File: config.mk
export PLATFORM = asap7
export DESIGN_NAME = shift_unit_pipe
export DESIGN_NICKNAME = d
export VERILOG_FILES = /design/src/rtl/shift_unit_pipe.sv
export SDC_FILE = /design/constraint.sdc
export NUM_CORES = 1
export LEC_CHECK = 0
export BUFFER_PORTS_ARGS = -buffer_cell BUFx2_ASAP7_75t_R
export CAP_MARGIN = 20
export CORE_AREA = 3 3 9.4 9.6
export CORNER = BC
export DETAILED_ROUTE_END_ITERATION = 6
export DIE_AREA = 0 0 12.4 12.6
export PLACE_DENSITY_LB_ADDON = 0.12
export REMOVE_ABC_BUFFERS = 1
export SLEW_MARGIN = 10
export SYNTH_ARGS = -nofsm -noshare
export SYNTH_HDL_FRONTEND = slang
export SYNTH_SLANG_ARGS = --single-unit
export TNS_END_PERCENT = 30
File: constraint.sdc
# times in ps, capacitances in fF
create_clock -name clk_i -period 380 [get_ports clk_i]
set_clock_uncertainty 5 [all_clocks]
set_input_delay 57 -clock clk_i [delete_from_list [all_inputs] [get_ports clk_i]]
set_output_delay 57 -clock clk_i [all_outputs]
set_load 1 [all_outputs]
File: src/rtl/shift_unit_pipe.sv
// shift_unit_pipe: parametrised shift unit (LSR, LSL, ASR, ROR) with carry
// and zero flags, valid/ready on both sides and a single global advance.
// The shift is decomposed into log2(WIDTH) binary stages; stage k shifts by
// 2^k when its amount bit is set. Amounts >= WIDTH are resolved up front.
// Build option: define SHIFT_UNIT_PIPELINE_EN to register after every binary
// stage (latency log2(WIDTH)); otherwise all stages feed one output register
// combinationally (latency 1). Results and flags are identical in both builds.
module shift_unit_pipe #(
  parameter int WIDTH = 8,
  localparam int SHW = $clog2(WIDTH) + 1
) (
  input  logic             clk_i,
  input  logic             rst_i,
  input  logic             valid_i,
  output logic             ready_o,
  input  logic [1:0]       op_i,
  input  logic [WIDTH-1:0] a,
  input  logic [SHW-1:0]   b,
  output logic             valid_o,
  input  logic             ready_i,
  output logic [WIDTH-1:0] c_o,
  output logic             carry_o,
  output logic             zero_o
);

  localparam int NS = SHW - 1;

  localparam logic [1:0] OP_LSR = 2'b00;
  localparam logic [1:0] OP_LSL = 2'b01;
  localparam logic [1:0] OP_ASR = 2'b10;
  localparam logic [1:0] OP_ROR = 2'b11;

  // Work item carried through the binary stages: partial result, the last
  // bit shifted out so far, the mode and the amount bits still to apply.
  typedef struct packed {
    logic [WIDTH-1:0] data;
    logic             carry;
    logic [1:0]       op;
    logic [NS-1:0]    amt;
  } stg_t;

  // Resolve the amount MSB (b >= WIDTH) before the binary stages. LSR/LSL
  // flush to zero, ASR fills with the sign, ROR simply drops the MSB (mod).
  // For b == WIDTH exactly, the last bit out is the far end of the operand.
  function automatic stg_t pre_stage(input logic [1:0]       op,
                                     input logic [WIDTH-1:0] av,
                                     input logic [SHW-1:0]   bv);
    stg_t r;
    r.data  = av;
    r.carry = 1'b0;
    r.op    = op;
    r.amt   = bv[NS-1:0];
    if (bv[SHW-1] && (op != OP_ROR)) begin
      r.amt = '0;
      case (op)
        OP_LSR: begin
          r.data  = '0;
          r.carry = (bv[NS-1:0] == '0) ? av[WIDTH-1] : 1'b0;
        end
        OP_LSL: begin
          r.data  = '0;
          r.carry = (bv[NS-1:0] == '0) ? av[0] : 1'b0;
        end
        default: begin
          r.data  = {WIDTH{av[WIDTH-1]}};
          r.carry = av[WIDTH-1];
        end
      endcase
    end
    return r;
  endfunction

  // One binary stage: shift by 2^k when amount bit k is set. The carry is
  // overwritten by the last bit leaving this stage, so after all stages it
  // holds the last bit shifted out of the whole operation. For ROR that bit
  // is the one landing in the MSB, matching c_o[WIDTH-1].
  function automatic stg_t shift_stage(input stg_t s, input int k);
    stg_t r;
    int   sh;
    r  = s;
    sh = 1 << k;
    if (((s.amt >> k) & NS'(1)) != '0) begin
      case (s.op)
        OP_LSR: begin
          r.data  = s.data >> sh;
          r.carry = |(s.data & (WIDTH'(1) << (sh - 1)));
        end
        OP_LSL: begin
          r.data  = s.data << sh;
          r.carry = |(s.data & (WIDTH'(1) << (WIDTH - sh)));
        end
        OP_ASR: begin
          r.data  = $signed(s.data) >>> sh;
          r.carry = |(s.data & (WIDTH'(1) << (sh - 1)));
        end
        default: begin
          r.data  = (s.data >> sh) | (s.data << (WIDTH - sh));
          r.carry = |(s.data & (WIDTH'(1) << (sh - 1)));
        end
      endcase
    end
    return r;
  endfunction

  logic             adv;
  logic             valid_d, valid_q;
  logic [WIDTH-1:0] c_d, c_q;
  logic             carry_d, carry_q;
  logic             zero_d, zero_q;
  stg_t             res;
  logic             unused_ok;

  // Whole pipe moves together; a held output freezes every stage behind it.
  assign adv     = !valid_q || ready_i;
  assign ready_o = adv;
  assign valid_o = valid_q;
  assign c_o     = c_q;
  assign carry_o = carry_q;
  assign zero_o  = zero_q;

  // Mode and leftover amount bits are consumed by the last stage only.
  assign unused_ok = ^{res.op, res.amt};

`ifdef SHIFT_UNIT_PIPELINE_EN
  localparam int NR = NS - 1;

  stg_t          stg_d [NR];
  stg_t          stg_q [NR];
  logic [NR-1:0] vld_d, vld_q;

  // Stage 0 works on the request; stage k works on register k-1; the final
  // stage feeds the output register directly.
  always_comb begin
    stg_d[0] = shift_stage(pre_stage(op_i, a, b), 0);
    for (int k = 1; k < NR; k++) begin
      stg_d[k] = shift_stage(stg_q[k-1], k);
    end
    res      = shift_stage(stg_q[NR-1], NS - 1);
    vld_d[0] = valid_i;
    for (int k = 1; k < NR; k++) begin
      vld_d[k] = vld_q[k-1];
    end
    valid_d = vld_q[NR-1];
    c_d     = res.data;
    carry_d = res.carry;
    zero_d  = (res.data == '0);
  end

  // Intermediate stage data: loads on advance, no reset needed.
  always_ff @(posedge clk_i) begin
    if (adv) begin
      stg_q <= stg_d;
    end
  end

  // Intermediate stage valid bits: cleared by reset to flush in-flight work.
  always_ff @(posedge clk_i) begin
    if (rst_i) begin
      vld_q <= '0;
    end else if (adv) begin
      vld_q <= vld_d;
    end
  end
`else
  // All binary stages in one combinational chain into the output register.
  always_comb begin
    res = pre_stage(op_i, a, b);
    for (int k = 0; k < NS; k++) begin
      res = shift_stage(res, k);
    end
    valid_d = valid_i;
    c_d     = res.data;
    carry_d = res.carry;
    zero_d  = (res.data == '0);
  end
`endif

  // Output register: result and flags held stable while downstream stalls.
  always_ff @(posedge clk_i) begin
    if (rst_i) begin
      valid_q <= 1'b0;
      c_q     <= '0;
      carry_q <= 1'b0;
      zero_q  <= 1'b0;
    end else if (adv) begin
      valid_q <= valid_d;
      c_q     <= c_d;
      carry_q <= carry_d;
      zero_q  <= zero_d;
    end
  end

endmodule
==> metrics.yaml <==
m3_usage_pct: 8.237
status: "complete, no violations"
drv_slew: 0
dieHeight_um: 12.60
grt_pass1_vias: 1799
first_iter_violations: 68
cp_slowest_stage_delay_ps: 50
avgSynthCellArea_um2: 0.1081
clkTransAtPathRegs_ps: 15
drive_gt1_share_pct: 44.59
viasPerCell: 7.157
cts_sinks: 11
yosys_warnings: 1
p_leak_nw: 14.51
slowest_stage: "NAND2x1"
maxSlewHeadroom_pct: 70.57
rsz0062_at_grt: "no"
fin_ws_ps: 96.05
die-width_um: 12.40
cts_made_buffers: 3
clockBufferDepth: 2
preCtsSetupSlack_ps: 62.97
start_kind: "input port"
rows: 23
cts_tree: "built"
busiest_layer: "M2"
antennaDiodeCount: 0
postCtsSetupBuffers: 0
grt_use_m2_pct: 8.354
path_class: "input port to register"
grt-ovfl-total: 0
ant_nets: 0
min_path_type: "input port to register"
final_common_cell: "BUFx2"
fin_cells: 268
syn_inst: 198
fin_setup_tns_ps: 0
setup_viol: 0
io_pins: 30
gp_congestion: 0.5228
yosysSeqAreaShare_pct: 14.99
period_share_pct: 74.72
grt_pass1_wl_um: 861
crit_family: "simple AND/OR/NAND/NOR gates"
grt_max_degree: 16
final_area_um2: 24.42
power_density_mw_per_mm2: 6941
critPathBufInv: 2
final_cell_mix: "33 x BUFx2, 29 x AO21x1, 17 x INVx1"
ctsResizeCount: 0
track_usage_pct: 4.116
reg2reg_setup_slack_ps: 198
placed_area_um2: 24.13
wire_per_inst_um: 2.045
drt_wl_total_um: 548
finalHoldViolations: 0
ys_types: 31
crit_required_ps: 396
port_buffers: 29
finalNetCount: 241
start_util_pct: 54.09
dp_hpwl_um: 458.6
vias: 1918
max_cap_violations: 0
post-route-drc-count: 0
m4_length_um: 74
drtPass1Iterations: 2
area.growth.synth_to_final_pct: 14.10
whs_ps: 29.33
clock.fmax_mhz: 3522
cts_hold_buffers: 0
wl_m3_um: 266
synth_seq_cells: 11
core_um2: 39.57
fin_crit_ps: 283.9
dp.cells: 264
m2_length_um: 188
end_kind: "register"
vdd_drop_max_uv: 1735
htreeDepth: 1
cp.arrival_ps: 300
path_max_fanout: 14
crit_chain: "BUFx2 > INVx2 > NAND2x1 > AO31x2 > OA22x2 > AOI21x1 > OA22x2 > OR5x1 > OR3x1 > AOI21x1"
insertion_delay_ps: 29
grt_util_m4_pct: 2.112
root_buffer: "BUFx2"
dieArea_um2: 156.2
synthesis.area_um2: 21.40
worst_pin_slew_ps: 94.17
flip-flops by register name (all words and copies together) (netlist names):
register,count
carry_o,1
zero_o,1
valid_o,1
c_o,8
worst paths after layout:
path | startpoint | end | cells after the start
hold / removal | rst_i | zero_o$_SDFFE_PP0P_ | 2
setup / recovery | op_i[1] | zero_o$_SDFFE_PP0P_ | 10
setup reg to reg | valid_o$_SDFFE_PP0P_ | carry_o$_SDFFE_PP0P_ | 4
hold reg to reg | carry_o$_SDFFE_PP0P_ | carry_o$_SDFFE_PP0P_ | 1
worst reg2reg max path, stage delays in order (launching register included):
cell	delay, ps
DFFHQNx1	44
NOR2x1	42
INVx1	30
OA211x2	39
AOI211x1	11
stage by stage:
stage | util (%) | power (mW)
finish | 61.72 | 0.1695
CTS | 61.72 | 0.1700
global route | 61.72 | 0.1756
floorplan | - | 0.1199
detailed placement | 60.98 | 0.1426
global placement | 60.98 | 0.1417
cell usage after synthesis:
master    instances  area share, %
AND4x1            8            3.8
INVx1            17            3.5
OAI22x1           1           0.68
AND3x1           10            4.1
AOI21x1           5            2.7
OA31x2            1            1.0
OR5x1             2            1.1
OR3x1            10            4.1
NAND2x2           1           0.68
OAI21x1           3            1.6
OA22x2            3            2.0
NAND2x1          10            4.1
AO22x1            2            1.2
AND2x2           13            5.3
OA211x2          15            8.2
AO31x2            4            4.4
OR2x2             8            3.3
BUFx6f            1           0.68
AO221x1           2            1.4
DFFHQNx1         11             15
BUFx2             8            2.7
AO32x1            3            1.6
AO21x1           29             12
AO211x2           1            1.1
BUFx3             4            1.6
OR4x1             2           0.95
AOI211x1          2            1.6
INVx2             2           0.54
OA21x2           13            6.2
AO21x2            1           0.48
NOR2x1            6            2.5
cell type report:
class | count | area (µm²)
inverters | 19 | 0.8602
flip-flops and latches | 11 | 3.208
clock buffers | 4 | 0.2916
fillers | 253 | 15.15
well taps | 46 | 1.341
repair buffers | 33 | 2.464
multi-input cells | 155 | 16.26
cells by family (layout without fill, tap and decap cells):
family,Yosys count,after routing,share of synthesized area (%)
compound gates,85,85,46.12
flops,11,11,14.99
buf+inv,32,56,9.060
simple gates,70,70,29.84
power by group:
group	switching (mW)	leakage, nW	total, mW	internal (mW)
Combinational	0.0442	12.6	0.0897	0.0455
Sequential	0.00223	1.77	0.0515	0.0493
Clock	0.0144	0.174	0.0283	0.0139
Total	0.0608	14.5	0.170	0.109
metal layers:
metal  up-vias  share of wire, %
M1         779                 -
M2        1001                34
M3         121                49
M4          17                14
M5           0               3.5
M6           0                 0
M7           -                 0
Power figures use the tool's default switching activity.
